File: src/rtl/render_scan_ctrl_pkg.sv
// Chunk codes, default 640x480@60 timing and the stage-1 pipeline record shared with the renderer.
// TILE_GRID_EN adds the two tile-edge flags to the stage-1 record.
package render_scan_ctrl_pkg;

  typedef enum logic [3:0] {
    PLAYER_UP    = 4'd0,
    PLAYER_DOWN  = 4'd1,
    PLAYER_LEFT  = 4'd2,
    PLAYER_RIGHT = 4'd3,
    BOX          = 4'd4,
    TARGET       = 4'd5,
    WALL         = 4'd6,
    GROUND       = 4'd7,
    SIDE         = 4'd8
  } chunk_e;

  localparam int DEF_H_ACTIVE   = 640;
  localparam int DEF_H_FP       = 16;
  localparam int DEF_H_SYNC     = 96;
  localparam int DEF_H_BP       = 48;
  localparam int DEF_V_ACTIVE   = 480;
  localparam int DEF_V_FP       = 10;
  localparam int DEF_V_SYNC     = 2;
  localparam int DEF_V_BP       = 33;
  localparam int DEF_TILE_SHIFT = 5;
  localparam int DEF_MAP_W      = 16;
  localparam int DEF_MAP_H      = 12;
  localparam int DEF_ADDR_W     = 8;

  // Wide enough for 800 columns and 525 lines.
  localparam int CNT_W = 10;

  localparam logic [11:0] GRID_RGB  = 12'h222;
  localparam logic [11:0] BLANK_RGB = 12'h000;

  typedef struct packed {
    logic vld;
    logic active;
    logic in_map;
    logic hs;
    logic vs;
`ifdef TILE_GRID_EN
    logic grid_x;
    logic grid_y;
`endif
  } s1_t;

  function automatic s1_t s1_idle();
    s1_t s;
    s    = '0;
    s.hs = 1'b1;
    s.vs = 1'b1;
    return s;
  endfunction

endpackage

File: src/rtl/render_scan_ctrl_vga_timing.sv
// Raster counters stepped by the pixel strobe, with active-area and raw active-low sync decode.
// Counters freeze while pix_en is low; frame_start is a combinational strobe at (0,0).
module vga_timing
  import render_scan_ctrl_pkg::*;
#(
  parameter int H_ACTIVE = DEF_H_ACTIVE,
  parameter int H_FP     = DEF_H_FP,
  parameter int H_SYNC   = DEF_H_SYNC,
  parameter int H_BP     = DEF_H_BP,
  parameter int V_ACTIVE = DEF_V_ACTIVE,
  parameter int V_FP     = DEF_V_FP,
  parameter int V_SYNC   = DEF_V_SYNC,
  parameter int V_BP     = DEF_V_BP
) (
  input  logic             clk,
  input  logic             rst,
  input  logic             pix_en,
  output logic [CNT_W-1:0] h_cnt,
  output logic [CNT_W-1:0] v_cnt,
  output logic             active,
  output logic             hs_raw,
  output logic             vs_raw,
  output logic             frame_start
);

  localparam int H_TOTAL = H_ACTIVE + H_FP + H_SYNC + H_BP;
  localparam int V_TOTAL = V_ACTIVE + V_FP + V_SYNC + V_BP;

  localparam logic [CNT_W-1:0] H_LAST = CNT_W'(H_TOTAL - 1);
  localparam logic [CNT_W-1:0] V_LAST = CNT_W'(V_TOTAL - 1);
  localparam logic [CNT_W-1:0] H_ACT  = CNT_W'(H_ACTIVE);
  localparam logic [CNT_W-1:0] V_ACT  = CNT_W'(V_ACTIVE);
  localparam logic [CNT_W-1:0] HS_BEG = CNT_W'(H_ACTIVE + H_FP);
  localparam logic [CNT_W-1:0] HS_END = CNT_W'(H_ACTIVE + H_FP + H_SYNC);
  localparam logic [CNT_W-1:0] VS_BEG = CNT_W'(V_ACTIVE + V_FP);
  localparam logic [CNT_W-1:0] VS_END = CNT_W'(V_ACTIVE + V_FP + V_SYNC);

  logic h_wrap;
  logic v_wrap;

  assign h_wrap = (h_cnt == H_LAST);
  assign v_wrap = (v_cnt == V_LAST);

  always_ff @(posedge clk) begin
    if (rst) begin
      h_cnt <= '0;
      v_cnt <= '0;
    end else if (pix_en) begin
      h_cnt <= h_wrap ? '0 : h_cnt + CNT_W'(1);
      if (h_wrap) begin
        v_cnt <= v_wrap ? '0 : v_cnt + CNT_W'(1);
      end
    end
  end

  assign active = (h_cnt < H_ACT) && (v_cnt < V_ACT);
  assign hs_raw = ~((h_cnt >= HS_BEG) && (h_cnt < HS_END));
  assign vs_raw = ~((v_cnt >= VS_BEG) && (v_cnt < VS_END));

  // Gated by rst so no pulse escapes while the counters are being held at zero.
  assign frame_start = pix_en && !rst && (h_cnt == '0) && (v_cnt == '0);

endmodule

File: src/rtl/render_scan_ctrl.sv
// Raster scan controller: map-RAM tile addressing, chunk hand-off to the renderer, VGA pin alignment.
// Colour and sync reach the pins 2 pix_en ticks after the counter position; all state holds while pix_en is low. TILE_GRID_EN overlays a tile grid.
module render_scan_ctrl
  import render_scan_ctrl_pkg::*;
#(
  parameter int H_ACTIVE   = DEF_H_ACTIVE,
  parameter int H_FP       = DEF_H_FP,
  parameter int H_SYNC     = DEF_H_SYNC,
  parameter int H_BP       = DEF_H_BP,
  parameter int V_ACTIVE   = DEF_V_ACTIVE,
  parameter int V_FP       = DEF_V_FP,
  parameter int V_SYNC     = DEF_V_SYNC,
  parameter int V_BP       = DEF_V_BP,
  parameter int TILE_SHIFT = DEF_TILE_SHIFT,
  parameter int MAP_W      = DEF_MAP_W,
  parameter int MAP_H      = DEF_MAP_H,
  parameter int ADDR_W     = DEF_ADDR_W
) (
  input  logic              clk,
  input  logic              rst,
  input  logic              pix_en,
  output logic [ADDR_W-1:0] map_addr,
  input  logic [3:0]        map_data,
  output logic [3:0]        chunk_type,
  input  logic [11:0]       rgb_in,
  output logic [11:0]       vga_rgb,
  output logic              vga_hs,
  output logic              vga_vs,
  output logic              frame_start
);

  localparam logic [CNT_W-1:0] MAP_W_C = CNT_W'(MAP_W);
  localparam logic [CNT_W-1:0] MAP_H_C = CNT_W'(MAP_H);

  logic [CNT_W-1:0]  h_cnt;
  logic [CNT_W-1:0]  v_cnt;
  logic              active;
  logic              hs_raw;
  logic              vs_raw;
  logic [CNT_W-1:0]  tile_x;
  logic [CNT_W-1:0]  tile_y;
  logic              in_map;
  logic [ADDR_W-1:0] map_addr_nxt;
  s1_t               s1_d;
  s1_t               s1_q;
  logic [11:0]       rgb_nxt;

  vga_timing #(
    .H_ACTIVE (H_ACTIVE),
    .H_FP     (H_FP),
    .H_SYNC   (H_SYNC),
    .H_BP     (H_BP),
    .V_ACTIVE (V_ACTIVE),
    .V_FP     (V_FP),
    .V_SYNC   (V_SYNC),
    .V_BP     (V_BP)
  ) u_timing (
    .clk         (clk),
    .rst         (rst),
    .pix_en      (pix_en),
    .h_cnt       (h_cnt),
    .v_cnt       (v_cnt),
    .active      (active),
    .hs_raw      (hs_raw),
    .vs_raw      (vs_raw),
    .frame_start (frame_start)
  );

  assign tile_x       = h_cnt >> TILE_SHIFT;
  assign tile_y       = v_cnt >> TILE_SHIFT;
  assign in_map       = active && (tile_x < MAP_W_C) && (tile_y < MAP_H_C);
  assign map_addr_nxt = ADDR_W'(tile_y * MAP_W_C + tile_x);

  always_comb begin
    s1_d        = '0;
    s1_d.vld    = 1'b1;
    s1_d.active = active;
    s1_d.in_map = in_map;
    s1_d.hs     = hs_raw;
    s1_d.vs     = vs_raw;
`ifdef TILE_GRID_EN
    s1_d.grid_x = (h_cnt[TILE_SHIFT-1:0] == '0);
    s1_d.grid_y = (v_cnt[TILE_SHIFT-1:0] == '0);
`endif
  end

  // Off-map pixels keep the previous address so the RAM read port stays quiet.
  always_ff @(posedge clk) begin
    if (rst) begin
      s1_q     <= s1_idle();
      map_addr <= '0;
    end else if (pix_en) begin
      s1_q <= s1_d;
      if (in_map) begin
        map_addr <= map_addr_nxt;
      end
    end
  end

  assign chunk_type = s1_q.in_map ? map_data : 4'(SIDE);

  always_comb begin
    rgb_nxt = BLANK_RGB;
    if (s1_q.vld && s1_q.active) begin
      rgb_nxt = rgb_in;
`ifdef TILE_GRID_EN
      if (s1_q.in_map && (s1_q.grid_x || s1_q.grid_y)) begin
        rgb_nxt = GRID_RGB;
      end
`endif
    end
  end

  always_ff @(posedge clk) begin
    if (rst) begin
      vga_rgb <= BLANK_RGB;
      vga_hs  <= 1'b1;
      vga_vs  <= 1'b1;
    end else if (pix_en) begin
      vga_rgb <= rgb_nxt;
      vga_hs  <= s1_q.hs;
      vga_vs  <= s1_q.vs;
    end
  end

endmodule

File: config.mk
export PLATFORM = asap7
export DESIGN_NAME = render_scan_ctrl
export DESIGN_NICKNAME = d
export VERILOG_FILES = /design/src/rtl/render_scan_ctrl_pkg.sv /design/src/rtl/render_scan_ctrl_vga_timing.sv /design/src/rtl/render_scan_ctrl.sv
export SDC_FILE = /design/constraint.sdc
export NUM_CORES = 1
export LEC_CHECK = 0
export BUFFER_PORTS_ARGS = -buffer_cell BUFx2_ASAP7_75t_R
export CAP_MARGIN = 20
export CORE_MARGIN = 1.5
export CORE_UTILIZATION = 40
export CORNER = TC
export CTS_CLUSTER_DIAMETER = 10
export DETAILED_ROUTE_END_ITERATION = 10
export PLACE_DENSITY = 0.75
export SLEW_MARGIN = 10
export SYNTH_ARGS = -nofsm -noshare
export SYNTH_HDL_FRONTEND = slang
export SYNTH_SLANG_ARGS = --single-unit
export TNS_END_PERCENT = 100
File: constraint.sdc
# times in ps, capacitances in fF
create_clock -name clk -period 220 [get_ports clk]
set_input_delay 11 -clock clk [delete_from_list [all_inputs] [get_ports clk]]
set_output_delay 11 -clock clk [all_outputs]
set_load 1 [all_outputs]
File: asap7_excerpts/config.mk
# Some lines of asap7/config.mk
# The design's config.mk overrides what is set with ?=.
export DONT_USE_CELLS          = *x1p*_ASAP7* *xp*_ASAP7*
export DONT_USE_CELLS          += SDF* ICG*
export IO_PLACER_H             ?= M4
export IO_PLACER_V             ?= M5
export PLACE_DENSITY ?= 0.60
export MIN_ROUTING_LAYER       ?= M2
export MIN_CLK_ROUTING_LAYER   ?= M4
export MAX_ROUTING_LAYER       ?= M7
File: asap7_excerpts/tech.lef
# Some lines of asap7/lef/asap7_tech_1x_201209.lef
LAYER M2
  TYPE ROUTING ;
  DIRECTION HORIZONTAL ;
  WIDTH 0.018 ;
  PITCH 0.045 0.036 ;
END M2
LAYER M3
  TYPE ROUTING ;
  DIRECTION VERTICAL ;
  PITCH 0.036 ;
  WIDTH 0.018 ;
END M3
LAYER M4
  TYPE ROUTING ;
  DIRECTION HORIZONTAL ;
  PITCH 0.048 ;
  WIDTH 0.024 ;
END M4
LAYER M5
  TYPE ROUTING ;
  DIRECTION VERTICAL ;
  PITCH 0.048 ;
  WIDTH 0.024 ;
END M5
LAYER M6
  TYPE ROUTING ;
  DIRECTION HORIZONTAL ;
  PITCH 0.064 ;
  WIDTH 0.032 ;
END M6
LAYER M7
  TYPE ROUTING ;
  DIRECTION VERTICAL ;
  PITCH 0.064 ;
  WIDTH 0.032 ;
  TYPE ROUTING ;
  DIRECTION VERTICAL ;
END M7
# Some lines of asap7/lef/asap7sc7p5t_28_R_1x_220121a.lef
SITE asap7sc7p5t
  CLASS CORE ;
  SIZE 0.054 BY 0.270 ;
END asap7sc7p5t
File: asap7_excerpts/setRC.tcl
# Some lines of asap7/setRC.tcl
# Resistance in kohm and capacitance in fF, per um of wire. Final timing uses extracted values instead.
set_layer_rc -layer M2 -resistance 4.62311E-02 -capacitance 1.84542E-01
set_layer_rc -layer M3 -resistance 3.63251E-02 -capacitance 1.53955E-01
set_layer_rc -layer M4 -resistance 2.03083E-02 -capacitance 1.89434E-01
set_layer_rc -layer M5 -resistance 1.93005E-02 -capacitance 1.71593E-01
set_layer_rc -layer M6 -resistance 1.18619E-02 -capacitance 1.76146E-01
set_layer_rc -layer M7 -resistance 1.25311E-02 -capacitance 1.47030E-01
set_wire_rc -signal -resistance 3.23151E-02 -capacitance 1.73323E-01
set_wire_rc -clock -resistance 5.13971E-02 -capacitance 1.44549E-01
File: asap7_excerpts/cells.lib
/* An excerpt, not the whole library; the values are those that the flow read. Cells: for some kinds
   of gate, the type with the most instances after synthesis of the first run. It also covers part
   of the worst setup path after synthesis of the first run. Some of that path's arcs have their
   delay table, in full. All files have the units and conditions of the first. Other cells,
   attributes and tables are omitted. */
/* asap7/lib/NLDM/asap7sc7p5t_AO_RVT_TT_nldm_211120.lib.gz */
library (asap7sc7p5t_AO_RVT_TT_nldm_211120) {
  delay_model : table_lookup;
  capacitive_load_unit (1,ff);
  leakage_power_unit : "1pW";
  time_unit : "1ps";
  voltage_unit : "1V";
  nom_temperature : 25;
  nom_voltage : 0.7;
  operating_conditions (PVT_0P7V_25C) {
    process : 1;
    temperature : 25;
    voltage : 0.7;
  }
  lu_table_template (delay_template_7x7_x1) {
    variable_1 : input_net_transition;
    variable_2 : total_output_net_capacitance;
  }
  cell (AO21x1_ASAP7_75t_R) {
    area : 0.08748;
    leakage_power () {
      value : 121.333;
    }
    pin (Y) {
      direction : output;
      function : "(A1 * A2) + (B)";
    }
    pin (A1) {
      direction : input;
      capacitance : 0.556025;
    }
    pin (A2) {
      direction : input;
      capacitance : 0.57002;
    }
    pin (B) {
      direction : input;
      capacitance : 0.570737;
    }
  }
  cell (AO21x2_ASAP7_75t_R) {
    area : 0.10206;
    pin (Y) {
      direction : output;
      function : "(A1 * A2) + (B)";
      timing () {
        related_pin : "A1";
        timing_sense : positive_unate;
        timing_type : combinational;
        cell_fall (delay_template_7x7_x1) {
          index_1 ("5, 10, 20, 40, 80, 160, 320");
          index_2 ("1.44, 2.88, 5.76, 11.52, 23.04, 46.08, 92.16");
          values ( \
            "24.2869, 27.7812, 33.5188, 43.5906, 62.6349, 100.13, 174.899", \
            "25.6917, 29.1681, 34.9186, 45.0047, 64.0458, 101.542, 176.311", \
            "28.9825, 32.4551, 38.2093, 48.3022, 67.3462, 104.846, 179.63", \
            "35.1656, 38.66, 44.4161, 54.5548, 73.5718, 111.081, 185.851", \
            "44.5791, 48.2551, 54.2084, 64.4383, 83.5897, 121.102, 195.862", \
            "57.4978, 61.4716, 67.5228, 78.0676, 97.2472, 134.912, 209.729", \
            "75.2702, 79.7476, 86.4822, 97.1886, 116.34, 153.848, 228.79" \
          );
        }
      }
    }
    pin (A1) {
      direction : input;
      capacitance : 0.556339;
    }
    pin (A2) {
      direction : input;
      capacitance : 0.5718;
    }
    pin (B) {
      direction : input;
      capacitance : 0.572446;
    }
  }
}
/* asap7/lib/NLDM/asap7sc7p5t_INVBUF_RVT_TT_nldm_220122.lib.gz */
library (asap7sc7p5t_INVBUF_RVT_TT_nldm_211120) {
  cell (BUFx2_ASAP7_75t_R) {
    area : 0.0729;
    leakage_power () {
      value : 136.426;
    }
    pin (Y) {
      direction : output;
      function : "A";
    }
    pin (A) {
      direction : input;
      capacitance : 0.534279;
    }
  }
  cell (INVx1_ASAP7_75t_R) {
    area : 0.04374;
    leakage_power () {
      value : 51.1588;
    }
    pin (Y) {
      direction : output;
      function : "!A";
    }
    pin (A) {
      direction : input;
      capacitance : 0.619928;
    }
  }
}
/* asap7/lib/NLDM/asap7sc7p5t_SEQ_RVT_TT_nldm_220123.lib */
library (asap7sc7p5t_SEQ_RVT_TT_nldm_220123) {
  lu_table_template (delay_template_7x7) {
    variable_1 : input_net_transition;
    variable_2 : total_output_net_capacitance;
  }
  cell (DFFHQNx1_ASAP7_75t_R) {
    area : 0.2916;
    leakage_power () {
      value : 229.737;
    }
    pin (QN) {
      direction : output;
      function : "IQN";
      timing () {
        related_pin : "CLK";
        timing_sense : non_unate;
        timing_type : rising_edge;
        cell_fall (delay_template_7x7) {
          index_1 ("5, 10, 20, 40, 80, 160, 320");
          index_2 ("0.72, 1.44, 2.88, 5.76, 11.52, 23.04, 46.08");
          values ( \
            "45.3965, 50.6291, 58.9449, 71.3712, 92.0028, 130.155, 205.035", \
            "47.1353, 52.3665, 60.6831, 73.1098, 93.7363, 131.906, 206.78", \
            "50.4067, 55.6394, 63.9543, 76.3841, 97.0178, 135.181, 210.049", \
            "56.0443, 61.2689, 69.5821, 82.014, 102.663, 140.816, 215.688", \
            "63.7522, 69.0054, 77.3232, 89.7627, 110.403, 148.556, 223.446", \
            "74.2208, 79.4393, 87.7537, 100.194, 120.85, 159.017, 233.905", \
            "88.24, 93.4425, 101.744, 114.199, 134.848, 173.039, 247.907" \
          );
        }
      }
    }
    pin (CLK) {
      direction : input;
      capacitance : 0.474736;
    }
    pin (D) {
      direction : input;
      capacitance : 0.558822;
    }
    ff (IQN,IQNN) {
      clocked_on : "CLK";
      next_state : "!D";
    }
  }
}
/* asap7/lib/NLDM/asap7sc7p5t_SIMPLE_RVT_TT_nldm_211120.lib.gz */
library (asap7sc7p5t_SIMPLE_RVT_TT_nldm_211120) {
  lu_table_template (delay_template_7x7_x1) {
    variable_1 : input_net_transition;
    variable_2 : total_output_net_capacitance;
  }
  cell (AND2x2_ASAP7_75t_R) {
    area : 0.08748;
    leakage_power () {
      value : 149.786;
    }
    pin (Y) {
      direction : output;
      function : "(A * B)";
    }
    pin (A) {
      direction : input;
      capacitance : 0.483326;
    }
    pin (B) {
      direction : input;
      capacitance : 0.526322;
    }
  }
  cell (OR5x1_ASAP7_75t_R) {
    area : 0.11664;
    pin (Y) {
      direction : output;
      function : "(A) + (B) + (C) + (D) + (E)";
      timing () {
        related_pin : "E";
        timing_sense : positive_unate;
        timing_type : combinational;
        cell_fall (delay_template_7x7_x1) {
          index_1 ("5, 10, 20, 40, 80, 160, 320");
          index_2 ("0.72, 1.44, 2.88, 5.76, 11.52, 23.04, 46.08");
          values ( \
            "45.4282, 49.9858, 57.2298, 69.0952, 89.6148, 127.793, 202.651", \
            "46.5301, 51.051, 58.3369, 70.1981, 90.7104, 128.885, 203.747", \
            "48.4148, 52.9409, 60.2208, 72.0801, 92.6114, 130.787, 205.631", \
            "51.6454, 56.1852, 63.4548, 75.3126, 95.836, 134.026, 208.878", \
            "56.4926, 61.1164, 68.4875, 80.4544, 101.062, 139.182, 214.048", \
            "62.7173, 67.5539, 75.1443, 87.3886, 108.389, 146.953, 221.826", \
            "71.0968, 76.2651, 84.3625, 97.1768, 118.579, 157.382, 232.573" \
          );
        }
      }
    }
    pin (A) {
      direction : input;
      capacitance : 0.516661;
    }
    pin (B) {
      direction : input;
      capacitance : 0.469667;
    }
    pin (C) {
      direction : input;
      capacitance : 0.468006;
    }
    pin (D) {
      direction : input;
      capacitance : 0.468636;
    }
    pin (E) {
      direction : input;
      capacitance : 0.505944;
    }
  }
}
==> Use of the excerpt's cells after synthesis of the first run <==
{ "synth_cells_by_type": {"columns": ["cell_type", "n", "total_area_um2"], "rows": [
  ["INVx1", 56, 2.449],
  ["DFFHQNx1", 47, 13.705],
  ["AND2x2", 24, 2.100],
  ["BUFx2", 17, 1.239],
  ["AO21x1", 13, 1.137],
  ["OR5x1", 5, 0.583],
  ["AO21x2", 1, 0.102],
  ["types not in the excerpt (24)", 126, 14.274],
  ["all cells", 289, 35.590]
]} }

==> Cell delays on the worst setup path before layout of the first run <==
Ideal clock, no wire load.
{ "synth_launch": {"kind": "reg-to-reg", "launch_clk_at_ps": 0.0} }
{ "synth_path_arcs": {"columns": ["cell_type", "pins", "edges", "in_slew_ps", "load_cap_fF", "cell_delay_ps"], "rows": [
  ["DFFHQNx1", "CLK to QN", "rise to fall", 0.0, 3.55, 60.1],
  ["OR2x2", "A to Y", "fall to fall", 39.2, 2.10, 33.3],
  ["OR5x1", "E to Y", "fall to fall", 14.0, 1.20, 50.3],
  ["BUFx6f", "A to Y", "fall to fall", 20.2, 6.28, 23.9],
  ["OR5x1", "C to Y", "fall to fall", 12.0, 1.09, 46.8],
  ["AO21x2", "A1 to Y", "fall to fall", 19.2, 0.56, 26.6]
]} }
{ "synth_path_end": {"arrival_ps": 241.0, "required_time_ps": 214.3, "setup_slack_ps": -26.7} }

==> impl_metrics.xml, run 1 <==
<?xml version="1.0" encoding="UTF-8"?>
<metrics>
  <group name="timing">
    <metric name="final.setup.worst_slack" unit="ps">-56.6</metric>
    <metric name="drv_slew" unit="">0</metric>
    <metric name="fin_skew" unit="ps">6.66</metric>
    <metric name="fin_crit_sh" unit="">1.26</metric>
    <metric name="finalCriticalPeriod" unit="ps">277</metric>
    <metric name="max_freq" unit="MHz">3620</metric>
    <metric name="grt_setup_unrepaired" unit="">true</metric>
    <metric name="timing_hold_violations_final" unit="">0</metric>
    <metric name="slew_headroom" unit="">0.785</metric>
    <metric name="worst-slew-pin-transition" unit="ps">68.9</metric>
    <metric name="setup_viol" unit="">16</metric>
  </group>
  <group name="clock_network">
    <metric name="cts_tree" unit="">built</metric>
    <metric name="number_of_buffers_inserted_during_clock_tree_synthesis" unit="">5</metric>
    <metric name="worstSkewPairLatency" unit="ps">58</metric>
    <metric name="cts.clk_slew.worst_paths" unit="ps">47</metric>
    <metric name="cts-htree-levels" unit="">2</metric>
    <metric name="cts_buffer_depth" unit="">2</metric>
    <metric name="clock_sinks" unit="">47</metric>
    <metric name="clk_root_buffer_cell" unit="">BUFx2_ASAP7_75t_R</metric>
  </group>
  <group name="cells_and_area">
    <metric name="drive_gt1_frac" unit="">0.474</metric>
    <metric name="postLayoutCoreUtil" unit="">0.547</metric>
    <metric name="antennaDiodeCount" unit="">0</metric>
    <metric name="area.growth.synth_to_final" unit="%">32.6</metric>
    <metric name="finalNetCount" unit="">415</metric>
  </group>
  <group name="grt">
    <metric name="grt_pass1_vias" unit="">2766</metric>
    <metric name="total_routing_usage_gr" unit="">0.0634</metric>
    <metric name="grt_remaining_overflow" unit="">0</metric>
    <metric name="grt_start_max_net_pins" unit="">40</metric>
    <metric name="grt_pass1_wl" unit="um">1280</metric>
  </group>
  <group name="setup_path">
    <metric name="worstReg2RegEnd" unit="">u_timing.v_cnt[9]</metric>
    <metric name="crit_type" unit="">reg2out</metric>
    <metric name="reg2reg_depth" unit="">5</metric>
    <metric name="setup.reg_to_reg.worst_slack" unit="ps">-34</metric>
    <metric name="timing.rr.start" unit="">u_timing.h_cnt[2]</metric>
    <metric name="endpoint_kind" unit="">output port</metric>
    <metric name="critical_path_required_time" unit="ps">209</metric>
    <metric name="timing.critical_path.from" unit="">u_timing.h_cnt[0]</metric>
    <metric name="worstPathMaxFanout" unit="">7</metric>
    <metric name="critPathArrivalTime" unit="ps">266</metric>
    <metric name="setup.worst_path.start_class" unit="">register</metric>
    <metric name="worst_setup_path_endpoint" unit="">frame_start</metric>
  </group>
  <group name="status">
    <metric name="outcome" unit="">finished with violations</metric>
    <metric name="violations" unit="">setup timing</metric>
  </group>
  <group name="placement">
    <metric name="portBuffers" unit="">45</metric>
    <metric name="gp_congestion" unit="">0.539</metric>
    <metric name="placement.setup.worst_slack" unit="ps">-23.7</metric>
    <metric name="dp_hpwl" unit="um">566</metric>
  </group>
  <group name="detailed_routing">
    <metric name="viasPerCell" unit="">6.30</metric>
    <metric name="drcViolationCount" unit="">0</metric>
    <metric name="m4_wirelength" unit="um">79</metric>
    <metric name="detail_route.wirelength.m2" unit="um">301</metric>
    <metric name="top_layer" unit="">M5</metric>
    <metric name="drtIter0Drc" unit="">53</metric>
    <metric name="routed_wire_length_per_instance" unit="um">1.71</metric>
    <metric name="final_antenna_net_count" unit="">0</metric>
    <metric name="m3_wirelength" unit="um">390</metric>
    <metric name="drt_wl_total" unit="um">795</metric>
    <metric name="num_vias" unit="">2928</metric>
    <metric name="drt_first_pass_iters" unit="">4</metric>
  </group>
  <group name="pwr">
    <metric name="power_density" unit="mW/mm2">10400</metric>
    <metric name="ir_drop" unit="mV">3.82</metric>
    <metric name="post-layout-total-power" unit="mW">0.492</metric>
    <metric name="static-leakage-power" unit="nW">47.7</metric>
  </group>
  <group name="floorplan">
    <metric name="design.portCount" unit="">46</metric>
    <metric name="rows" unit="">34</metric>
    <metric name="starting_density" unit="">0.413</metric>
    <metric name="die_height" unit="um">12.4</metric>
    <metric name="core_area" unit="um2">86.3</metric>
    <metric name="fp.dieArea" unit="um2">155</metric>
    <metric name="die_x" unit="um">12.4</metric>
  </group>
  <group name="flow_run">
    <metric name="max_cap_violations" unit="">0</metric>
  </group>
  <group name="yosys">
    <metric name="synthesis.yosys.warnings" unit="">1</metric>
    <metric name="synth_sequential_area_ratio" unit="">0.385</metric>
    <metric name="avgSynthCellArea" unit="um2">0.123</metric>
    <metric name="synth_nets" unit="">308</metric>
    <metric name="number_of_flip_flops_and_latches_in_the_synthesized_netlist" unit="">47</metric>
    <metric name="synth_cell_types" unit="">31</metric>
    <metric name="synth_area" unit="um2">35.6</metric>
    <metric name="count_of_mapped_cells_out_of_synthesis" unit="">289</metric>
  </group>
  <group name="worst_hold_path">
    <metric name="hp-class" unit="">in2reg</metric>
  </group>
</metrics>
kinds of logic (layout without fill, tap and decap cells):
| family | Yosys count | count (layout) | synth area share |
|---|---|---|---|
| AO/OA/AOI/OAI | 55 | 55 | 0.201 |
| buffers and inverters | 77 | 184 | 0.115 |
| XOR/XNOR | 2 | 2 | 0.00901 |
| AND/OR/NAND/NOR | 108 | 109 | 0.290 |
| flip-flops | 47 | 47 | 0.385 |
worst min-delay path by stage:
stage	startpoint	endpoint	slack (ps)	cells after the start
after floorplan	rgb_in[0]	vga_rgb[0]	33	3
after global placement	rgb_in[0]	vga_rgb[0]	52	4
after detailed placement	rgb_in[4]	vga_rgb[4]	51	4
after CTS	pix_en	s1_q[4]	5	4
after global routing	pix_en	s1_q[4]	7	4
final	pix_en	s1_q[4]	7	4
state kept, by name, summed over array words and instances, names as in the netlist:
name / flops
vga_vs: 1
u_timing.v_cnt: 10
map_addr: 8
u_timing.h_cnt: 10
s1_q: 5
vga_hs: 1
vga_rgb: 12
critical path: stages (launching register included):
cell and delay (ps):
DFFHQNx1_ASAP7_75t_R 65, BUFx6f_ASAP7_75t_R 24, AND4x1_ASAP7_75t_R 29, AND5x1_ASAP7_75t_R 38
AND4x1_ASAP7_75t_R 32, BUFx3_ASAP7_75t_R 19
power by group:
part | internal (mW) | switching, mW | total, mW
clock | 0.0795 | 0.0875 | 0.167
combinational | 0.0350 | 0.0297 | 0.0647
sequential | 0.257 | 0.00371 | 0.261
total | 0.371 | 0.121 | 0.492
through the flow:
step | instance area [um2] | cells | setup TNS, ps | hold WS (ps)
2_1_floorplan | 35.9 | 289 | -90.5 | 32.9
3_3_place_gp | 43.2 | 421 | -196 | 51.6
3_5_place_dp | 43.2 | 421 | -242 | 51.3
4_1_cts | 47.1 | 464 | -451 | 5.15
5_1_grt | 47.2 | 465 | -483 | 6.81
6_report | 47.2 | 465 | -423 | 7.01
synthesized netlist by cell type:
cell                  count  area share
AND2x2_ASAP7_75t_R       24       0.059
AO21x2_ASAP7_75t_R        1      0.0029
AO21x1_ASAP7_75t_R       13       0.032
NOR3x1_ASAP7_75t_R        2      0.0090
NOR2x1_ASAP7_75t_R       13       0.032
OAI21x1_ASAP7_75t_R       2      0.0066
BUFx2_ASAP7_75t_R        17       0.035
OA21x2_ASAP7_75t_R        6       0.017
AND3x2_ASAP7_75t_R        1      0.0029
OR2x2_ASAP7_75t_R         6       0.015
NAND3x1_ASAP7_75t_R       1      0.0045
BUFx6f_ASAP7_75t_R        1      0.0041
AO31x2_ASAP7_75t_R        4       0.026
OA211x2_ASAP7_75t_R       8       0.026
AND4x1_ASAP7_75t_R       10       0.029
OR3x1_ASAP7_75t_R        10       0.025
AOI21x1_ASAP7_75t_R       3      0.0098
AOI211x1_ASAP7_75t_R      1      0.0049
DFFHQNx1_ASAP7_75t_R     47        0.39
NAND2x1_ASAP7_75t_R      11       0.027
OAI22x1_ASAP7_75t_R      12       0.049
BUFx3_ASAP7_75t_R         3      0.0074
OA31x2_ASAP7_75t_R        3       0.018
INVx1_ASAP7_75t_R        56       0.069
OR5x1_ASAP7_75t_R         5       0.016
AO32x1_ASAP7_75t_R        1      0.0033
AOI22x1_ASAP7_75t_R       1      0.0041
AND3x1_ASAP7_75t_R        9       0.022
OR4x1_ASAP7_75t_R         8       0.023
AND5x1_ASAP7_75t_R        8       0.026
XNOR2x2_ASAP7_75t_R       2      0.0090
layer usage:
| metal | vias to the layer above | track usage |
|---|---|---|
| M1 | 1190 | - |
| M2 | 1535 | 0.142 |
| M3 | 178 | 0.130 |
| M4 | 25 | 0.0181 |
| M5 | 0 | 0.0170 |
| M6 | 0 | 0 |
| M7 | - | 0 |
final cells by class:
cell class,count,area [um2]
Tap cell,68,1.98
Inverter,56,2.45
Multi-Input combinational cell,166,18.2
Timing Repair Buffer,120,9.83
Clock inverter,1,0.102
Fill cell,396,39.0
Clock buffer,7,0.919
Sequential cell,47,13.7
cell usage in the layout (no fill, tap or decap), types with 3 or more instances in the layout:
master	instances
AND2x2_ASAP7_75t_R	23
AND3x1_ASAP7_75t_R	9
AND4x1_ASAP7_75t_R	9
AND5x1_ASAP7_75t_R	7
AO21x1_ASAP7_75t_R	13
AO31x2_ASAP7_75t_R	4
AOI21x1_ASAP7_75t_R	3
BUFx2_ASAP7_75t_R	75
BUFx3_ASAP7_75t_R	44
BUFx6f_ASAP7_75t_R	6
DFFHQNx1_ASAP7_75t_R	47
INVx1_ASAP7_75t_R	56
NAND2x1_ASAP7_75t_R	11
NOR2x1_ASAP7_75t_R	12
OA211x2_ASAP7_75t_R	8
OA21x2_ASAP7_75t_R	6
OA31x2_ASAP7_75t_R	3
OAI22x1_ASAP7_75t_R	12
OR2x2_ASAP7_75t_R	6
OR3x1_ASAP7_75t_R	10
OR4x1_ASAP7_75t_R	8
OR5x1_ASAP7_75t_R	4
timing repair:
action	CTS	global route
hold endpoints to repair	17	0
hold buffers	26	0
gates resized for setup	6	0
gates cloned	1	0
setup buffers	8	1
pin swaps	17	6
endpoints found under the setup margin	16	16
Power figures use the tool's default switching activity.
==> inputs of run 2 (changes only) <==
- BUFFER_PORTS_ARGS: -buffer_cell BUFx2_ASAP7_75t_R -> -buffer_cell BUFx4_ASAP7_75t_R
==> impl_metrics.xml, run 2 (synthesis gave the netlist of run 1 again) <==
<?xml version="1.0" encoding="UTF-8"?>
<metrics>
  <group name="timing">
    <metric name="drv_slew" unit="">0</metric>
    <metric name="timing_hold_violations_final" unit="">0</metric>
    <metric name="slew_headroom" unit="">0.799</metric>
    <metric name="final.setup.worst_slack" unit="ps">-52.6</metric>
    <metric name="setup_viol" unit="">17</metric>
    <metric name="fin_crit_sh" unit="">1.24</metric>
    <metric name="finalCriticalPeriod" unit="ps">273</metric>
    <metric name="grt_setup_unrepaired" unit="">true</metric>
    <metric name="max_freq" unit="MHz">3670</metric>
    <metric name="worst-slew-pin-transition" unit="ps">64.3</metric>
    <metric name="fin_skew" unit="ps">6.94</metric>
  </group>
  <group name="pwr">
    <metric name="power_density" unit="mW/mm2">9330</metric>
    <metric name="static-leakage-power" unit="nW">50.0</metric>
    <metric name="ir_drop" unit="mV">2.84</metric>
  </group>
  <group name="setup_path">
    <metric name="critical_path_required_time" unit="ps">209</metric>
    <metric name="crit_path_frequent_cell" unit="">AND4x1_ASAP7_75t_R</metric>
    <metric name="endpoint_kind" unit="">output port</metric>
    <metric name="max_stage_delay" unit="ps">76</metric>
    <metric name="crit_chain" unit="">AND4x1 &gt; AND5x1 &gt; AND4x1 &gt; BUFx4f</metric>
    <metric name="setup.worst_path.start_class" unit="">register</metric>
    <metric name="worstPathMaxFanout" unit="">6</metric>
    <metric name="critPathArrivalTime" unit="ps">262</metric>
    <metric name="reg2reg_depth" unit="">4</metric>
    <metric name="crit_type" unit="">reg2out</metric>
    <metric name="cp_slowest_cell" unit="">DFFHQNx1_ASAP7_75t_R</metric>
  </group>
  <group name="clock_network">
    <metric name="worstSkewPairLatency" unit="ps">58</metric>
    <metric name="clk_root_buffer_cell" unit="">BUFx2_ASAP7_75t_R</metric>
    <metric name="clock_sinks" unit="">47</metric>
    <metric name="number_of_buffers_inserted_during_clock_tree_synthesis" unit="">5</metric>
    <metric name="cts_tree" unit="">built</metric>
    <metric name="cts-htree-levels" unit="">2</metric>
    <metric name="cts.clk_slew.worst_paths" unit="ps">43</metric>
    <metric name="cts_buffer_depth" unit="">2</metric>
  </group>
  <group name="detailed_routing">
    <metric name="detail_route.wirelength.m2" unit="um">302</metric>
    <metric name="num_vias" unit="">2844</metric>
    <metric name="viasPerCell" unit="">6.29</metric>
    <metric name="drtIter0Drc" unit="">73</metric>
    <metric name="drcViolationCount" unit="">0</metric>
    <metric name="routed_wire_length_per_instance" unit="um">1.75</metric>
    <metric name="drt_first_pass_iters" unit="">4</metric>
    <metric name="m4_wirelength" unit="um">72</metric>
    <metric name="final_antenna_net_count" unit="">0</metric>
    <metric name="m3_wirelength" unit="um">380</metric>
    <metric name="drt_wl_total" unit="um">789</metric>
  </group>
  <group name="placement">
    <metric name="dp_hpwl" unit="um">561</metric>
    <metric name="placement.setup.worst_slack" unit="ps">-18.1</metric>
    <metric name="portBuffers" unit="">45</metric>
    <metric name="gp_congestion" unit="">0.523</metric>
  </group>
  <group name="grt">
    <metric name="grt_pass1_vias" unit="">2706</metric>
    <metric name="grt_pass1_wl" unit="um">1250</metric>
    <metric name="total_routing_usage_gr" unit="">0.0623</metric>
    <metric name="grt_start_max_net_pins" unit="">40</metric>
    <metric name="grt_remaining_overflow" unit="">0</metric>
  </group>
  <group name="cells_and_area">
    <metric name="drive_gt1_frac" unit="">0.466</metric>
    <metric name="area.growth.synth_to_final" unit="%">33.1</metric>
    <metric name="final_cell_mix" unit="">INVx1_ASAP7_75t_R (55), DFFHQNx1_ASAP7_75t_R (45), BUFx4_ASAP7_75t_R (44)</metric>
    <metric name="layout.cells.most_common" unit="">INVx1_ASAP7_75t_R</metric>
    <metric name="number_of_flip_flops_under_the_largest_register_name" unit="">12</metric>
    <metric name="fillers" unit="">425</metric>
    <metric name="postLayoutCoreUtil" unit="">0.549</metric>
    <metric name="finalNetCount" unit="">402</metric>
    <metric name="register_area" unit="um2">13.7</metric>
    <metric name="antennaDiodeCount" unit="">0</metric>
    <metric name="top_regs" unit="">vga_rgb (12), u_timing.h_cnt (10), u_timing.v_cnt (10)</metric>
    <metric name="max_flop_register" unit="">vga_rgb</metric>
    <metric name="footprint_of_the_multi_input_gates" unit="um2">18.2</metric>
  </group>
  <group name="status">
    <metric name="violations" unit="">setup timing</metric>
    <metric name="outcome" unit="">finished with violations</metric>
  </group>
  <group name="floorplan">
    <metric name="die_x" unit="um">12.4</metric>
    <metric name="starting_density" unit="">0.413</metric>
    <metric name="die_height" unit="um">12.4</metric>
    <metric name="rows" unit="">34</metric>
    <metric name="core_area" unit="um2">86.3</metric>
    <metric name="fp.dieArea" unit="um2">155</metric>
    <metric name="design.portCount" unit="">46</metric>
  </group>
  <group name="worst_hold_path">
    <metric name="hp-class" unit="">in2reg</metric>
    <metric name="timing.hold.worst_path_depth" unit="">5</metric>
  </group>
  <group name="flow_run">
    <metric name="max_cap_violations" unit="">0</metric>
  </group>
</metrics>
[run 2: timing repair]
action | in CTS | in global routing
setup buffers | 8 | 4
hold buffers | 13 | 0
resized for setup | 8 | 6
setup endpoints to repair | 16 | 17
hold endpoints to repair | 15 | 0
cloned | 1 | 0
pin swaps | 21 | 11
[run 2: critical path, delay by kind of cell (launching register included)]
family                 cells  cell delay (ps)
buffers and inverters      1               19
AND/OR/NAND/NOR            3              110
flip-flops                 1               76
[run 2: stage by stage]
step                instance area, um2  setup TNS (ps)  hold slack [ps]  total power, mW  cells
global placement                  44.3           -91.1             52.0            0.333    419
CTS                               46.9            -238             6.06            0.444    449
finish                            47.4            -218             7.10            0.442    452
global route                      47.4            -307             3.41            0.455    452
floorplan                         35.9           -90.5             32.9            0.308    289
detailed placement                44.3            -135             53.2            0.333    419
[run 2: power breakdown]
group	switching (mW)	total, mW	internal, mW	leakage (nW)
clock	0.0825	0.114	0.0316	0.563
combinational	0.0290	0.0676	0.0385	39.0
sequential	0.00358	0.260	0.257	10.5
total	0.115	0.442	0.327	50.0
[run 2: metal layers]
metal,vias to the layer above,share of wire,global-route usage
M1,1164,-,-
M2,1478,0.38,0.139
M3,171,0.48,0.127
M6,0,0,0
M5,0,0.041,0.0205
M7,-,0,0
M4,31,0.091,0.0157
[run 2: final timing paths]
| path | start | end | slack, ps |
|---|---|---|---|
| max | u_timing.h_cnt[3] | frame_start | -53 |
| min | rgb_in[4] | vga_rgb[4] | 7 |
| max reg2reg | u_timing.h_cnt[5] | u_timing.h_cnt[7] | -23 |
| min reg2reg | s1_q[4] | s1_q[4] | 52 |
[run 2: layout make-up]
| type | instances | share of cell area |
|---|---|---|
| clock inverters | 2 | 0.00308 |
| well taps | 68 | 0.0419 |
| inverters | 56 | 0.0520 |
| clock buffers | 6 | 0.00923 |
| multi-input cells | 166 | 0.385 |
| flip-flops and latches | 47 | 0.290 |
| repair buffers | 107 | 0.219 |
==> inputs of run 3 (changes only) <==
==> constraint.sdc (replaced) <==
# times in ps, capacitances in fF
create_clock -name clk -period 220 [get_ports clk]
set_input_delay 22 -clock clk [delete_from_list [all_inputs] [get_ports clk]]
set_output_delay 22 -clock clk [all_outputs]
set_load 1 [all_outputs]
==> impl_metrics.xml, run 3 (synthesis gave the netlist of run 1 again) <==
<?xml version="1.0" encoding="UTF-8"?>
<metrics>
  <group name="status">
    <metric name="outcome" unit="">finished with violations</metric>
    <metric name="violations" unit="">setup timing</metric>
  </group>
  <group name="timing">
    <metric name="finalCriticalPeriod" unit="ps">286</metric>
    <metric name="setup_viol" unit="">19</metric>
    <metric name="worst-slew-pin-transition" unit="ps">63.6</metric>
    <metric name="fin_setup_tns" unit="ps">-485</metric>
    <metric name="max_freq" unit="MHz">3500</metric>
    <metric name="fin_crit_sh" unit="">1.30</metric>
    <metric name="timing_hold_violations_final" unit="">0</metric>
    <metric name="drv_slew" unit="">0</metric>
    <metric name="grt_setup_unrepaired" unit="">true</metric>
    <metric name="final.setup.worst_slack" unit="ps">-65.9</metric>
    <metric name="fin_skew" unit="ps">7.23</metric>
    <metric name="slew_headroom" unit="">0.801</metric>
  </group>
  <group name="placement">
    <metric name="gp_congestion" unit="">0.522</metric>
    <metric name="portBuffers" unit="">45</metric>
    <metric name="placedInstanceArea" unit="um2">44.7</metric>
    <metric name="dp_hpwl" unit="um">557</metric>
    <metric name="placed_cells_incl_taps" unit="">422</metric>
  </group>
  <group name="flow_run">
    <metric name="max_cap_violations" unit="">0</metric>
  </group>
  <group name="cells_and_area">
    <metric name="postLayoutCoreUtil" unit="">0.545</metric>
    <metric name="stdcell_count" unit="">449</metric>
    <metric name="max_flop_register" unit="">vga_rgb</metric>
    <metric name="fin_area" unit="um2">47.0</metric>
    <metric name="fillers" unit="">421</metric>
    <metric name="layout.cells.most_common" unit="">INVx1_ASAP7_75t_R</metric>
    <metric name="finalNetCount" unit="">399</metric>
    <metric name="number_of_flip_flops_under_the_largest_register_name" unit="">12</metric>
    <metric name="top_regs" unit="">vga_rgb (12), u_timing.h_cnt (10), u_timing.v_cnt (10)</metric>
    <metric name="drive_gt1_frac" unit="">0.451</metric>
    <metric name="antennaDiodeCount" unit="">0</metric>
    <metric name="final_cell_mix" unit="">INVx1_ASAP7_75t_R (56), DFFHQNx1_ASAP7_75t_R (47), BUFx4_ASAP7_75t_R (44)</metric>
    <metric name="area.growth.synth_to_final" unit="%">32.2</metric>
  </group>
  <group name="clock_network">
    <metric name="clock_sinks" unit="">47</metric>
    <metric name="cts_tree" unit="">built</metric>
    <metric name="number_of_buffers_inserted_during_clock_tree_synthesis" unit="">5</metric>
    <metric name="cts_buffer_depth" unit="">2</metric>
    <metric name="cts.clk_slew.worst_paths" unit="ps">44</metric>
    <metric name="clk_root_buffer_cell" unit="">BUFx2_ASAP7_75t_R</metric>
    <metric name="cts-htree-levels" unit="">2</metric>
    <metric name="worstSkewPairLatency" unit="ps">58</metric>
  </group>
  <group name="detailed_routing">
    <metric name="final_antenna_net_count" unit="">0</metric>
    <metric name="drt_first_pass_iters" unit="">4</metric>
    <metric name="viasPerCell" unit="">6.27</metric>
    <metric name="detail_route.wirelength.m2" unit="um">318</metric>
    <metric name="drt_wl_total" unit="um">766</metric>
    <metric name="num_vias" unit="">2814</metric>
    <metric name="m4_wirelength" unit="um">70</metric>
    <metric name="routed_wire_length_per_instance" unit="um">1.71</metric>
    <metric name="drtIter0Drc" unit="">28</metric>
    <metric name="m3_wirelength" unit="um">359</metric>
    <metric name="drcViolationCount" unit="">0</metric>
  </group>
  <group name="floorplan">
    <metric name="core_area" unit="um2">86.3</metric>
    <metric name="rows" unit="">34</metric>
    <metric name="fp.dieArea" unit="um2">155</metric>
    <metric name="design.portCount" unit="">46</metric>
    <metric name="starting_density" unit="">0.413</metric>
    <metric name="die_x" unit="um">12.4</metric>
    <metric name="die_height" unit="um">12.4</metric>
  </group>
  <group name="pwr">
    <metric name="ir_drop" unit="mV">2.41</metric>
    <metric name="static-leakage-power" unit="nW">49.0</metric>
    <metric name="power_density" unit="mW/mm2">9450</metric>
  </group>
  <group name="setup_path">
    <metric name="crit_type" unit="">reg2out</metric>
    <metric name="reg2reg_depth" unit="">6</metric>
    <metric name="critical_path_required_time" unit="ps">198</metric>
    <metric name="critPathArrivalTime" unit="ps">264</metric>
    <metric name="worstPathMaxFanout" unit="">2</metric>
    <metric name="setup.worst_path.start_class" unit="">register</metric>
    <metric name="endpoint_kind" unit="">output port</metric>
  </group>
  <group name="grt">
    <metric name="grt_start_max_net_pins" unit="">40</metric>
    <metric name="grt_pass1_vias" unit="">2573</metric>
    <metric name="grt_pass1_wl" unit="um">1210</metric>
    <metric name="total_routing_usage_gr" unit="">0.0596</metric>
    <metric name="grt_remaining_overflow" unit="">0</metric>
  </group>
  <group name="worst_hold_path">
    <metric name="timing.hold.worst_path_depth" unit="">4</metric>
    <metric name="hp-class" unit="">in2reg</metric>
  </group>
</metrics>
## run 3: worst paths after layout
path | endpoint | startpoint | slack [ps]
worst max-delay path | frame_start | u_timing.h_cnt[2] | -66
worst min-delay path | vga_rgb[3] | rgb_in[3] | 2
worst min register to register | s1_q[4] | s1_q[4] | 51
worst max register to register | u_timing.h_cnt[8] | u_timing.h_cnt[0] | -37
## run 3: final cells by class
class	instances	area, um2	share of cell area
Tap cell	68	1.98	0.0422
Timing Repair Buffer	104	10.1	0.215
Sequential cell	47	13.7	0.291
Clock buffer	6	0.437	0.00930
Clock inverter	2	0.146	0.00310
Inverter	56	2.45	0.0521
Multi-Input combinational cell	166	18.2	0.387
## run 3: metal layers
| layer | GRT usage | up-vias | part of all wire |
|---|---|---|---|
| M1 | - | 1158 | - |
| M2 | 0.142 | 1468 | 0.42 |
| M3 | 0.116 | 163 | 0.47 |
| M4 | 0.0181 | 25 | 0.091 |
| M5 | 0.0132 | 0 | 0.023 |
| M6 | 0 | 0 | 0 |
| M7 | 0 | - | 0 |
## run 3: per-stage QoR
stage	total power [mW]	setup slack, ps	hold WS (ps)
after floorplan	0.308	-19.3	43.9
after global placement	0.334	-13.0	52.0
after detailed placement	0.334	-14.7	52.5
after CTS	0.441	-67.0	0.646
after global routing	0.456	-74.7	0.118
final	0.444	-65.9	2.08
## run 3: timing repair
action                                  in CTS  in global routing
gates resized for setup                      7                  0
cloned                                       1                  0
setup buffers                                5                  3
hold endpoints to repair                     0                 10
endpoints found under the setup margin      14                 19
hold buffers                                 0                 10
pin swaps                                   18                  9
## run 3: where the power goes
part	total (mW)	internal [mW]	leakage [nW]	switching [mW]
logic	0.0694	0.0396	38.1	0.0297
registers	0.260	0.257	10.3	0.00340
clock network	0.115	0.0316	0.563	0.0832
## run 3: critical path, stage by stage (launching register included)
cell and delay (ps):
DFFHQNx1_ASAP7_75t_R 61, BUFx3_ASAP7_75t_R 21, AND4x1_ASAP7_75t_R 29, AND5x1_ASAP7_75t_R 43, AND4x1_ASAP7_75t_R 34, BUFx4f_ASAP7_75t_R 20
